===== src/rtl/fb_pkg.sv =====
`timescale 1ns/1ps
// fb_pkg: definitions shared by the frame-buffer port arbiter, its address
// generator and the code that instantiates them.
//   IMG_W_DEF / IMG_H_DEF : default stored image size (words x lines)
//   H_ACTIVE / V_ACTIVE   : visible VGA area in pixels
//   rgb444_t              : one 12-bit RGB444 pixel
//   pipe_state_t          : pixel pipeline control states
package fb_pkg;

  localparam int IMG_W_DEF = 320;
  localparam int IMG_H_DEF = 240;
  localparam int H_ACTIVE  = 640;
  localparam int V_ACTIVE  = 480;

  typedef logic [11:0] rgb444_t;

  typedef enum logic {
    FILL = 1'b0,
    RUN  = 1'b1
  } pipe_state_t;

  // The display fetches one word per column pair, always on the even column.
  function automatic logic is_display_slot(input logic video_on, input logic col_lsb);
    return video_on & ~col_lsb;
  endfunction

endpackage


===== src/rtl/fb_port_arbiter_if.sv =====
`timescale 1ns/1ps
// fb_port_arbiter_if: loader write channel into the frame-buffer arbiter.
//   wr_valid : loader has a write pending
//   wr_ready : arbiter grants the write this cycle
//   wr_addr  : word address of the write
//   wr_data  : RGB444 word to store
// master = image loader, slave = fb_port_arbiter.
interface fb_port_arbiter_if #(
  parameter int ADDR_W = 17,
  parameter int DATA_W = 12
) ();

  logic              wr_valid;
  logic              wr_ready;
  logic [ADDR_W-1:0] wr_addr;
  logic [DATA_W-1:0] wr_data;

  modport master (
    output wr_valid,
    output wr_addr,
    output wr_data,
    input  wr_ready
  );

  modport slave (
    input  wr_valid,
    input  wr_addr,
    input  wr_data,
    output wr_ready
  );

endinterface


===== src/rtl/fb_addr_gen.sv =====
`timescale 1ns/1ps
// fb_addr_gen: 2x-downscaled frame-buffer read address plus the registered
// RAM address.
//   clk, reset : pixel clock, asynchronous active-high reset
//   x_half     : curr_x >> 1 (stored-image column)
//   y_half     : curr_y >> 1 (stored-image line)
//   load_rd    : display slot, register the computed read address
//   load_wr    : accepted in-range write, register wr_addr
//   wr_addr    : loader write address
//   addr_reg   : registered RAM address
module fb_addr_gen
  import fb_pkg::*;
#(
  parameter int IMG_W  = IMG_W_DEF,
  parameter int ADDR_W = 17
) (
  input  logic              clk,
  input  logic              reset,
  input  logic [8:0]        x_half,
  input  logic [8:0]        y_half,
  input  logic              load_rd,
  input  logic              load_wr,
  input  logic [ADDR_W-1:0] wr_addr,
  output logic [ADDR_W-1:0] addr_reg
);

  localparam logic [ADDR_W-1:0] IMG_W_V = ADDR_W'(IMG_W);

  logic [ADDR_W-1:0] y_ext;
  logic [ADDR_W-1:0] pp [ADDR_W];
  logic [ADDR_W-1:0] rd_addr_next;

  assign y_ext = ADDR_W'(y_half);

  // y*IMG_W as a sum of shifted copies of y, one per set bit of IMG_W.
  // Everything is kept at ADDR_W bits so overflow wraps with the RAM width.
  generate
    for (genvar gi = 0; gi < ADDR_W; gi++) begin : g_pp
      if (IMG_W_V[gi]) begin : g_on
        assign pp[gi] = y_ext << gi;
      end else begin : g_off
        assign pp[gi] = '0;
      end
    end
  endgenerate

  always_comb begin
    rd_addr_next = ADDR_W'(x_half);
    for (int i = 0; i < ADDR_W; i++) begin
      rd_addr_next = rd_addr_next + pp[i];
    end
  end

  // The address is held on idle slots; ram_en qualifies it.
  always_ff @(posedge clk or posedge reset) begin
    if (reset) begin
      addr_reg <= '0;
    end else if (load_rd) begin
      addr_reg <= rd_addr_next;
    end else if (load_wr) begin
      addr_reg <= wr_addr;
    end
  end

endmodule


===== src/rtl/fb_port_arbiter.sv =====
`timescale 1ns/1ps
// fb_port_arbiter: shares the single frame-buffer RAM port between the VGA
// display fetch (2x upscaled reads) and an image loader (writes in slots the
// display does not use).
//   clk, reset            : 25 MHz pixel clock, asynchronous active-high reset
//   curr_x, curr_y        : raster position from vga_controller
//   video_on              : visible-area flag
//   hsync_in, vsync_in    : raw syncs
//   hsync, vsync          : syncs delayed 3 cycles to line up with pixel_rgb
//   pixel_rgb             : registered pixel, 0 while blanked
//   wr_vblank_only        : restrict loader writes to lines >= V_ACTIVE
//   wr                    : loader write channel (valid/ready/addr/data)
//   ram_en/we/addr/wdata  : registered RAM port controls
//   ram_rdata             : RAM read data, one cycle after the address
//   wr_count              : committed writes, saturating
//   wr_drop               : sticky, set by a write beyond the image
module fb_port_arbiter
  import fb_pkg::*;
#(
  parameter int IMG_W  = IMG_W_DEF,
  parameter int IMG_H  = IMG_H_DEF,
  parameter int ADDR_W = 17,
  parameter int DATA_W = 12
) (
  input  logic              clk,
  input  logic              reset,
  input  logic [9:0]        curr_x,
  input  logic [9:0]        curr_y,
  input  logic              video_on,
  input  logic              hsync_in,
  input  logic              vsync_in,
  output logic              hsync,
  output logic              vsync,
  output logic [DATA_W-1:0] pixel_rgb,
  input  logic              wr_vblank_only,
  fb_port_arbiter_if.slave  wr,
  output logic              ram_en,
  output logic              ram_we,
  output logic [ADDR_W-1:0] ram_addr,
  output logic [DATA_W-1:0] ram_wdata,
  input  logic [DATA_W-1:0] ram_rdata,
  output logic [ADDR_W:0]   wr_count,
  output logic              wr_drop
);

  localparam logic [ADDR_W:0] WR_LIMIT    = (ADDR_W+1)'(IMG_W * IMG_H);
  localparam logic [9:0]      VBLANK_LINE = 10'(V_ACTIVE);

  // Slot classification and write handshake
  logic display_slot;
  logic writable;
  logic xfer;
  logic in_range;
  logic wr_ok;
  logic wr_bad;

  assign display_slot = is_display_slot(video_on, curr_x[0]);
  assign writable     = ~display_slot & (~wr_vblank_only | (curr_y >= VBLANK_LINE));
  assign wr.wr_ready  = writable & ~reset;
  assign xfer         = wr.wr_valid & wr.wr_ready;
  assign in_range     = {1'b0, wr.wr_addr} < WR_LIMIT;
  assign wr_ok        = xfer & in_range;
  assign wr_bad       = xfer & ~in_range;

  // S1: RAM controls, write bookkeeping and the tags riding with the read
  logic              ram_en_reg;
  logic              ram_we_reg;
  logic [DATA_W-1:0] ram_wdata_reg;
  logic [ADDR_W:0]   wr_count_reg;
  logic [ADDR_W:0]   wr_count_next;
  logic              wr_drop_reg;
  logic              vid_s1_reg, odd_s1_reg, hs_s1_reg, vs_s1_reg;
  // S2: tags alongside the RAM read
  logic              vid_s2_reg, odd_s2_reg, hs_s2_reg, vs_s2_reg;
  // S3: outputs
  logic              hsync_reg, vsync_reg;
  logic [DATA_W-1:0] pixel_reg;
  logic [DATA_W-1:0] hold_reg;
  pipe_state_t       state_reg;
  logic              fill_cnt_reg;

  fb_addr_gen #(
    .IMG_W  (IMG_W),
    .ADDR_W (ADDR_W)
  ) u_addr_gen (
    .clk      (clk),
    .reset    (reset),
    .x_half   (curr_x[9:1]),
    .y_half   (curr_y[9:1]),
    .load_rd  (display_slot),
    .load_wr  (wr_ok),
    .wr_addr  (wr.wr_addr),
    .addr_reg (ram_addr)
  );

  // Saturate at all-ones rather than wrapping back to zero.
  assign wr_count_next = (wr_ok && !(&wr_count_reg))
                       ? wr_count_reg + (ADDR_W+1)'(1)
                       : wr_count_reg;

  always_ff @(posedge clk or posedge reset) begin
    if (reset) begin
      ram_en_reg    <= 1'b0;
      ram_we_reg    <= 1'b0;
      ram_wdata_reg <= '0;
      wr_count_reg  <= '0;
      wr_drop_reg   <= 1'b0;
      vid_s1_reg    <= 1'b0;
      odd_s1_reg    <= 1'b0;
      hs_s1_reg     <= 1'b0;
      vs_s1_reg     <= 1'b0;
      vid_s2_reg    <= 1'b0;
      odd_s2_reg    <= 1'b0;
      hs_s2_reg     <= 1'b0;
      vs_s2_reg     <= 1'b0;
      hsync_reg     <= 1'b0;
      vsync_reg     <= 1'b0;
    end else begin
      ram_en_reg   <= display_slot | wr_ok;
      ram_we_reg   <= wr_ok;
      if (wr_ok) begin
        ram_wdata_reg <= wr.wr_data;
      end
      wr_count_reg <= wr_count_next;
      if (wr_bad) begin
        wr_drop_reg <= 1'b1;
      end
      vid_s1_reg <= video_on;
      odd_s1_reg <= curr_x[0];
      hs_s1_reg  <= hsync_in;
      vs_s1_reg  <= vsync_in;
      vid_s2_reg <= vid_s1_reg;
      odd_s2_reg <= odd_s1_reg;
      hs_s2_reg  <= hs_s1_reg;
      vs_s2_reg  <= vs_s1_reg;
      hsync_reg  <= hs_s2_reg;
      vsync_reg  <= vs_s2_reg;
    end
  end

  // Pipeline control and S3 pixel register. FILL blanks the output for the
  // two cycles it takes real tags to reach S2 after reset.
  always_ff @(posedge clk or posedge reset) begin
    if (reset) begin
      state_reg    <= FILL;
      fill_cnt_reg <= 1'b0;
      pixel_reg    <= '0;
      hold_reg     <= '0;
    end else begin
      unique case (state_reg)
        FILL: begin
          pixel_reg    <= '0;
          fill_cnt_reg <= ~fill_cnt_reg;
          if (fill_cnt_reg) begin
            state_reg <= RUN;
          end
        end
        RUN: begin
          if (!vid_s2_reg) begin
            pixel_reg <= '0;
          end else if (!odd_s2_reg) begin
            // Even column: fresh word, kept for the odd neighbour.
            hold_reg  <= ram_rdata;
            pixel_reg <= ram_rdata;
          end else begin
            pixel_reg <= hold_reg;
          end
        end
      endcase
    end
  end

  assign ram_en    = ram_en_reg;
  assign ram_we    = ram_we_reg;
  assign ram_wdata = ram_wdata_reg;
  assign wr_count  = wr_count_reg;
  assign wr_drop   = wr_drop_reg;
  assign hsync     = hsync_reg;
  assign vsync     = vsync_reg;
  assign pixel_rgb = pixel_reg;

endmodule

===== src/flat_wrapper.sv =====
// flat-port wrapper written by rule: the top's interface ports become plain ports
module fb_port_arbiter_flat import fb_pkg::*;
#(
  parameter int IMG_W  = IMG_W_DEF,
  parameter int IMG_H  = IMG_H_DEF,
  parameter int ADDR_W = 17,
  parameter int DATA_W = 12
)
  (clk, reset, curr_x, curr_y, video_on, hsync_in, vsync_in, hsync, vsync, pixel_rgb, wr_vblank_only, ram_en, ram_we, ram_addr, ram_wdata, ram_rdata, wr_count, wr_drop, wr_wr_valid, wr_wr_addr, wr_wr_data, wr_wr_ready);
  fb_port_arbiter_if #(.ADDR_W(ADDR_W), .DATA_W(DATA_W)) wr_i ();
  input  logic clk;
  input  logic reset;
  input  logic [9:0] curr_x;
  input  logic [9:0] curr_y;
  input  logic video_on;
  input  logic hsync_in;
  input  logic vsync_in;
  output logic hsync;
  output logic vsync;
  output logic [DATA_W-1:0] pixel_rgb;
  input  logic wr_vblank_only;
  output logic ram_en;
  output logic ram_we;
  output logic [ADDR_W-1:0] ram_addr;
  output logic [DATA_W-1:0] ram_wdata;
  input  logic [DATA_W-1:0] ram_rdata;
  output logic [ADDR_W:0] wr_count;
  output logic wr_drop;
  input wire logic [$bits(wr_i.wr_valid)-1:0] wr_wr_valid;
  input wire logic [$bits(wr_i.wr_addr)-1:0] wr_wr_addr;
  input wire logic [$bits(wr_i.wr_data)-1:0] wr_wr_data;
  output wire logic [$bits(wr_i.wr_ready)-1:0] wr_wr_ready;
  assign wr_i.wr_valid = wr_wr_valid;
  assign wr_i.wr_addr = wr_wr_addr;
  assign wr_i.wr_data = wr_wr_data;
  assign wr_wr_ready = wr_i.wr_ready;
  fb_port_arbiter #(.IMG_W(IMG_W), .IMG_H(IMG_H), .ADDR_W(ADDR_W), .DATA_W(DATA_W)) u_core (.clk(clk), .reset(reset), .curr_x(curr_x), .curr_y(curr_y), .video_on(video_on), .hsync_in(hsync_in), .vsync_in(vsync_in), .hsync(hsync), .vsync(vsync), .pixel_rgb(pixel_rgb), .wr_vblank_only(wr_vblank_only), .wr(wr_i), .ram_en(ram_en), .ram_we(ram_we), .ram_addr(ram_addr), .ram_wdata(ram_wdata), .ram_rdata(ram_rdata), .wr_count(wr_count), .wr_drop(wr_drop));
endmodule

===== config.mk =====
export PLATFORM = asap7
export DESIGN_NAME = fb_port_arbiter_flat
export DESIGN_NICKNAME = d
export VERILOG_FILES = /design/src/rtl/fb_pkg.sv /design/src/rtl/fb_port_arbiter_if.sv /design/src/rtl/fb_addr_gen.sv /design/src/rtl/fb_port_arbiter.sv /design/src/flat_wrapper.sv
export SDC_FILE = /design/constraint.sdc
export NUM_CORES = 1
export LEC_CHECK = 0
export ABC_CLOCK_PERIOD_IN_PS = 710
export BUFFER_PORTS_ARGS = -buffer_cell BUFx3_ASAP7_75t_R
export CORE_ASPECT_RATIO = 0.5
export CORE_MARGIN = 1
export CORE_UTILIZATION = 59
export CORNER = BC
export DETAILED_ROUTE_END_ITERATION = 12
export GPL_TIMING_DRIVEN = 1
export PLACE_DENSITY = 0.91
export SYNTH_ARGS = -nofsm -noshare
export SYNTH_HDL_FRONTEND = slang
export SYNTH_HIERARCHICAL = 1
export SYNTH_MINIMUM_KEEP_SIZE = 0
export SYNTH_SLANG_ARGS = --single-unit
export TNS_END_PERCENT = 10

===== constraint.sdc =====
# times in ps, capacitances in fF
create_clock -name clk -period 710 [get_ports clk]
set_input_delay 142 -clock clk [delete_from_list [all_inputs] [get_ports clk]]
set_output_delay 142 -clock clk [all_outputs]
set_load 5 [all_outputs]

==> flow_metrics.tcl, run 1 <==
set metrics [dict create \
    period_needed_ps 408.1 \
    die_w_um 17.29 \
    place_hpwl_um 981.1 \
    cp_max_fo 33 \
    drv_slew 0 \
    syn_inst 480 \
    worstHoldStart "u_core/vs_s1_reg" \
    ant_nets 0 \
    place.gp.congestion 0.5629 \
    hp-class "flop to flop" \
    internal-power_uw 316.6 \
    core_um2 115.1 \
    hold_buffers 0 \
    cp_slowest_cell "OR5x1" \
    synth-compound-area-share_pct 14.62 \
    drt_pass1_iterations 4 \
    synthSimpleGateAreaFrac_pct 19.48 \
    path_clk_slew_ps 18 \
    grt_pass1_wl_mm 2.032 \
    path_buf_inv 4 \
    drt_iter0_markers 82 \
    ys.warnings.count 34 \
    hold-path-endpoint "u_core/vs_s2_reg" \
    period_share_pct 57.48 \
    synthXorXnorAreaFrac_pct 8.643 \
    yosysSeqAreaShare_pct 47.25 \
    critPathRequiredTime_ps 743 \
    dr_total_vias 4782 \
    cts-resized-gates 0 \
    crit_chain "BUFx3 -> AND4x1 -> NOR3x1 -> OR5x1 -> INVx1 -> BUFx3 -> INVx1 -> NAND2x1 -> OA211x2 -> AO21x1" \
    io_buffers 131 \
    cts_setup_buffers 0 \
    leakagePower_uw 0.04531 \
    drive_above_1_share_pct 41.34 \
    rr_startpoint "u_core/wr_count[0]" \
    p_sw_uw 174.3 \
    seqPwrFrac_pct 39.9 \
    die_h_um 9.646 \
    m4_usage_pct 3.008 \
    tightest_slew_ps 246.6 \
    setup_viol 0 \
    total_power_uw 491.0 \
    p_clk_share_pct 21.5 \
    clk_path_buf_depth 2 \
    crit_path_start_kind "primary input" \
    end_kind "flop" \
    peakVddDrop_mv 1.706 \
    r2r_end "u_core/wr_count[7]" \
    clock_sink_count 86 \
    largest_reg_flops 18 \
    clock_latency_ps 47 \
    numCtsBuffers 9 \
    area_growth_pct 23.92 \
    die_area_um2 166.8 \
    min_delay_path_depth 1 \
    wire_per_inst_um 1.707 \
    antenna_cells 0 \
    synth_comb_area_leader "simple AND/OR/NAND/NOR gates" \
    cts_tree "built" \
    drc 0 \
    grt_pass1_vias 4599 \
    synthesis.area_um2 68.99 \
    grtUsagem3_pct 20.37 \
    grt_max_degree 70 \
    max-cap-violations 0 \
    synth_area_per_cell_um2 0.1437 \
    setup_tns_ps 0 \
    h-tree-depth 3 \
    vias_per_cell 6.436 \
    power_frac_comb_pct 38.6 \
    path_delay_family "simple AND/OR/NAND/NOR gates" \
    nets 753 \
    grt_use_total_pct 9.405 \
    rows 28 \
    grt.busiest_layer "M3" \
    slew_headroom_pct 22.93 \
    nFillCells 594 \
    start_util_pct 59.93 \
    max_stage_delay_ps 97 \
    hold_viol 0 \
    use_m2_pct 18.26 \
    rr_worst_depth 5 \
    postLayoutCoreUtil_pct 74.27 \
    worstSetupPathType "primary input to flop" \
    synth_seq_cells 86 \
    ios 133 \
    routed_wl_mm 1.268 \
    arrival_ps 441 \
    reg2reg_slack_ps 439 \
    status "completed" \
    switching_share_pct 35.50 \
    overflow 0 \
    rsz0062_at_grt "no" \
    fmax_mhz 2450 \
    synthAdderAreaFrac_pct 1.162 \
    yosysUniqueCellTypes 37 \
    finClkSkew_ps 2.175 \
    p_per_area_nw_per_um2 5743 \
    root_buffer "BUFx4" \
]
## layout make-up
type	count	area (um2)	share of cell area [%]
Tap cell	56	1.633	1.910
Timing Repair Buffer	133	11.63	13.61
Tie cell	86	3.762	4.400
Sequential cell	86	32.60	38.13
Clock inverter	3	0.2333	0.2729
Multi-Input combinational cell	275	30.30	35.44
Clock buffer	12	1.298	1.518
Inverter	92	4.039	4.724
## worst max-delay path by stage
stage | from | end | slack, ps | cells after the start
5_1_grt | curr_y[6] | u_core/u_addr_gen/addr_reg[11] | 295 | 10
6_report | curr_y[6] | u_core/u_addr_gen/addr_reg[11] | 302 | 10
3_5_place_dp | curr_y[6] | u_core/u_addr_gen/addr_reg[11] | 258 | 10
3_3_place_gp | curr_y[6] | u_core/u_addr_gen/addr_reg[11] | 259 | 10
4_1_cts | curr_y[6] | u_core/u_addr_gen/addr_reg[11] | 307 | 10
2_1_floorplan | curr_y[3] | u_core/u_addr_gen/addr_reg[15] | 305 | 11
## cells in the final DEF, fill, tap and decap left out, drive strengths merged
master,count
AND2,22
AND3,9
AND4,2
AO21,16
AO211,1
AO22,3
AO221,3
AO31,1
AO32,2
AOI21,9
BUF,145
DFFASRHQN,86
FA,2
INV,95
MAJ,3
NAND2,29
NOR2,22
NOR3,3
OA21,23
OA211,28
OA31,1
OAI21,1
OAI22,1
OR2,16
OR3,21
OR4,10
OR5,10
TIEHI,86
XNOR2,30
XOR2,7
## cells in the mapped netlist
cell	n	area, um2
OA21x2	23	2.347
BUFx2	22	1.604
AOI21x1	9	1.050
AO221x2	1	0.1604
AND3x1	8	0.6998
NAND2x1	29	2.537
XNOR2x1	1	0.1750
AND3x4	1	0.2041
NOR2x1	22	1.925
AND4x1	2	0.2041
BUFx3	1	0.08748
MAJx2	3	0.3937
OR4x1	7	0.7144
AO22x1	3	0.3937
OR2x2	16	1.400
TIEHIx1	2	0.08748
DFFASRHQNx1	86	32.60
AO221x1	2	0.2916
AO21x1	16	1.400
AND2x2	22	1.925
OR4x2	3	0.3499
AO211x2	1	0.2333
OR3x1	21	1.837
INVx1	92	4.024
NOR3x1	3	0.4811
OA211x2	28	3.266
OAI21x1	1	0.1166
OR5x1	10	1.166
OAI22x1	1	0.1458
BUFx6f	2	0.2916
XOR2x2	6	0.9623
XOR2x1	1	0.1750
OA31x2	1	0.2187
FAx1	2	0.4082
AO32x1	2	0.2333
AO31x2	1	0.2333
XNOR2x2	29	4.651
## power groups by stage
stage / registers [uW] / clock network (uW) / logic [uW]
floorplan: 198 / 0 / 137
detailed placement: 200 / 0 / 190
finish: 196 / 105 / 190
global route: 197 / 112 / 197
global placement: 199 / 0 / 188
CTS: 196 / 107 / 190
## metal layers
layer | part of all wire (%) | wire (um) | vias to the layer above
M1 | - | - | 1861
M2 | 33 | 413 | 2539
M3 | 52 | 661 | 261
M4 | 7.4 | 94 | 121
M5 | 7.8 | 99 | 0
M6 | 0 | 0 | 0
M7 | 0 | 0 | -
## through the flow
stage	hold slack [ps]	instance area, um2	setup WS [ps]	cells
after floorplan	30.83	72.67	305.0	564
after global placement	31.04	83.97	259.1	728
after detailed placement	31.09	83.97	258.0	728
after CTS	29.08	85.50	306.6	743
after global routing	29.76	85.50	295.0	743
final	29.22	85.50	301.9	743
## cells by family (layout without fill, tap and decap cells)
group,after synthesis,count (layout)
compound gates,89,89
buf+inv,117,240
fa+ha+maj,5,5
flops,86,86
simple gates,144,144
xor+xnor,37,37
other cells,2,86
No activity file was read; power rests on OpenSTA's default activity.
==> inputs of run 2 (changes only) <==
Settings changed: ABC_AREA set to 1, ABC_CLOCK_PERIOD_IN_PS 710 to 410, CORE_UTILIZATION 59 to 56, PLACE_DENSITY 0.91 to 0.87.
Clock period 710 ps to 410 ps, I/O delays scaled along.
==> run 2 against run 1 <==
Compared with the run above:
- largest cell class is now multi-input combinational cells
- final area is 8.4% higher
- register-to-register slack worse by 250 ps
- cell count is 9.8% higher
- via count is 6.8% higher
- sequential share of layout area is 2.9 points lower
- total power is 78% higher
- first-iteration DRC count is 35% higher
- synthesized cell count is 13% higher
- area after synthesis is 9.8% higher
- clock power is 110% higher
- sequential cell count stayed put
- critical path type unchanged
==> flow_metrics.tcl, run 2 <==
set metrics [dict create \
    leakagePower_uw 0.04705 \
    yosysUniqueCellTypes 31 \
    clock_latency_ps 48 \
    area_growth_pct 22.33 \
    clk_path_buf_depth 2 \
    cts-resized-gates 0 \
    yosysTopAreaCell "DFFASRHQNx1" \
    rsz0062_at_grt "no" \
    synthesis.area_um2 75.73 \
    place_hpwl_mm 1.078 \
    antenna_cells 0 \
    setup_tns_ps 0 \
    drc 0 \
    worstHoldStart "u_core/odd_s1_reg" \
    timing.hold.ws_ps 28.76 \
    rows 30 \
    hold-path-endpoint "u_core/odd_s2_reg" \
    finClkSkew_ps 3.111 \
    setup_slack_ps 100.0 \
    period_needed_ps 310.0 \
    dr_total_vias 5108 \
    synth_most_common_cell "INVx1" \
    nets 821 \
    die_h_um 10.22 \
    die_w_um 18.45 \
    peakVddDrop_mv 4.378 \
    wl_m3_um 662 \
    routed_wl_mm 1.354 \
    layout_commonest_cell "BUFx3" \
    total_power_uw 876.3 \
    numCtsBuffers 9 \
    vias_per_cell 6.260 \
    async_flop_share_pct 100.0 \
    die_area_um2 188.6 \
    r2r_end "u_core/wr_count[0]" \
    path_clk_slew_ps 19 \
    worstSetupPathType "primary input to flop" \
    period_share_pct 75.60 \
    grt_max_degree 70 \
    h-tree-depth 3 \
    synth_area_leaders "DFFASRHQNx1, OAI21x1, INVx1, XOR2x2, NAND2x1" \
    grt_use_total_pct 9.143 \
    arrival_ps 343 \
    rr_worst_depth 6 \
    synth_top_area_share_pct 43.05 \
    hp-class "flop to flop" \
    synth_area_per_cell_um2 0.1397 \
    yosys-top-cells-count "INVx1, DFFASRHQNx1, OAI21x1" \
    status "completed" \
    post-place-ws_ps 50.66 \
    ys.warnings.count 34 \
    ios 133 \
    wire_per_inst_um 1.659 \
    tightest_slew_ps 233.9 \
    grt_pass1_wl_mm 2.244 \
    drive_above_1_share_pct 32.94 \
    ant_nets 0 \
    synth_seq_cells 86 \
    largest_reg_flops 18 \
    cts_tree "built" \
    layout_common_cells "BUFx3, INVx1, DFFASRHQNx1, TIEHIx1, OAI21x1" \
    min_delay_path_depth 1 \
    max-cap-violations 0 \
    clock_sink_count 86 \
    cts_setup_buffers 0 \
    setup_viol 0 \
    cp_max_fo 6 \
    rr_startpoint "u_core/wr_count[0]" \
    yosysSeqAreaShare_pct 43.05 \
    hold_viol 0 \
    critPathRequiredTime_ps 443 \
    drt_iter0_markers 111 \
    reg2reg_slack_ps 190 \
    syn_inst 542 \
    drv_slew 0 \
    start_util_pct 56.95 \
    place.gp.congestion 0.5554 \
    route.m4.wl_um 92 \
    p_per_area_nw_per_um2 9459 \
    grt_pass1_vias 5003 \
    nFillCells 690 \
    core_um2 133.0 \
    hold_buffers 0 \
    io_buffers 131 \
    drt_pass1_iterations 4 \
    root_buffer "BUFx4" \
    end_kind "flop" \
    slew_headroom_pct 26.91 \
    crit_path_start_kind "primary input" \
    fmax_mhz 3226 \
    ys.flop_type "DFFASRHQNx1" \
    overflow 0 \
    wl_m2_um 491 \
]
[run 2: changes by cell type in the layout (fill, tap and decap cells not counted), moves of 16 or more]
cell,previous run,this run
NAND2x1,29,50
OR2x2,16,0
OAI21x1,1,64
OA211x2,28,0
XNOR2x2,29,8
OR3x1,21,0
INVx1,91,121
XOR2x2,6,29
[run 2: cells by family (layout without fill, tap and decap cells)]
family	after synthesis	after routing	share of synthesized area, %
compound gates	144	144	21.47
xor+xnor	39	39	8.298
fa+ha+maj	3	3	0.7124
buf+inv	146	276	10.18
flops	86	86	43.05
other cells	2	86	0.1155
simple gates	122	122	16.17
[run 2: where the power goes]
group / internal [uW] / leakage, uW / switching, uW
sequential: 294 / 0.00972 / 27.8
clock: 105 / 0.00157 / 111
combinational: 145 / 0.0358 / 194
total: 543 / 0.0470 / 333
[run 2: cell type report]
class | instances | area (um2) | area share [%]
multi-input cells | 308 | 35.33 | 38.13
flip-flops and latches | 86 | 32.60 | 35.19
repair buffers | 132 | 11.55 | 12.46
inverters | 128 | 5.730 | 6.185
tie cells | 86 | 3.762 | 4.060
well taps | 60 | 1.750 | 1.889
clock buffers | 13 | 1.633 | 1.763
clock inverters | 3 | 0.2916 | 0.3148
[run 2: critical path, stage by stage]
cell     delay, ps
BUFx3           12
INVx1           10
FAx1            98
INVx1           32
NOR2x1          16
AOI21x1         13
AOI21x1         14
AOI21x1         18
XOR2x2          28
NOR2x1           8
OAI22x1         10
[run 2: routing by layer]
metal	global-route usage, %	vias to the layer above
M7	0	-
M6	0	0
M5	3.851	2
M4	2.509	104
M3	19.05	271
M2	19.43	2744
M1	-	1987
[run 2: worst max-delay path by stage]
stage                     startpoint                              to  cells after the start
final                      curr_y[1]  u_core/u_addr_gen/addr_reg[12]                     11
after global routing       curr_y[1]  u_core/u_addr_gen/addr_reg[12]                     11
after CTS                  curr_y[1]  u_core/u_addr_gen/addr_reg[12]                     11
after detailed placement   curr_y[1]  u_core/u_addr_gen/addr_reg[12]                     11
after global placement     curr_y[1]  u_core/u_addr_gen/addr_reg[12]                     11
after floorplan            curr_x[9]  u_core/u_addr_gen/addr_reg[12]                     10
[run 2: stage by stage]
step | util, % | std cells | area [um2]
5_1_grt | 69.67 | 816 | 92.64
6_report | 69.67 | 816 | 92.64
4_1_cts | 69.67 | 816 | 92.64
3_3_place_gp | 68.22 | 800 | 90.72
2_1_floorplan | - | 626 | 79.40
3_5_place_dp | 68.22 | 800 | 90.72
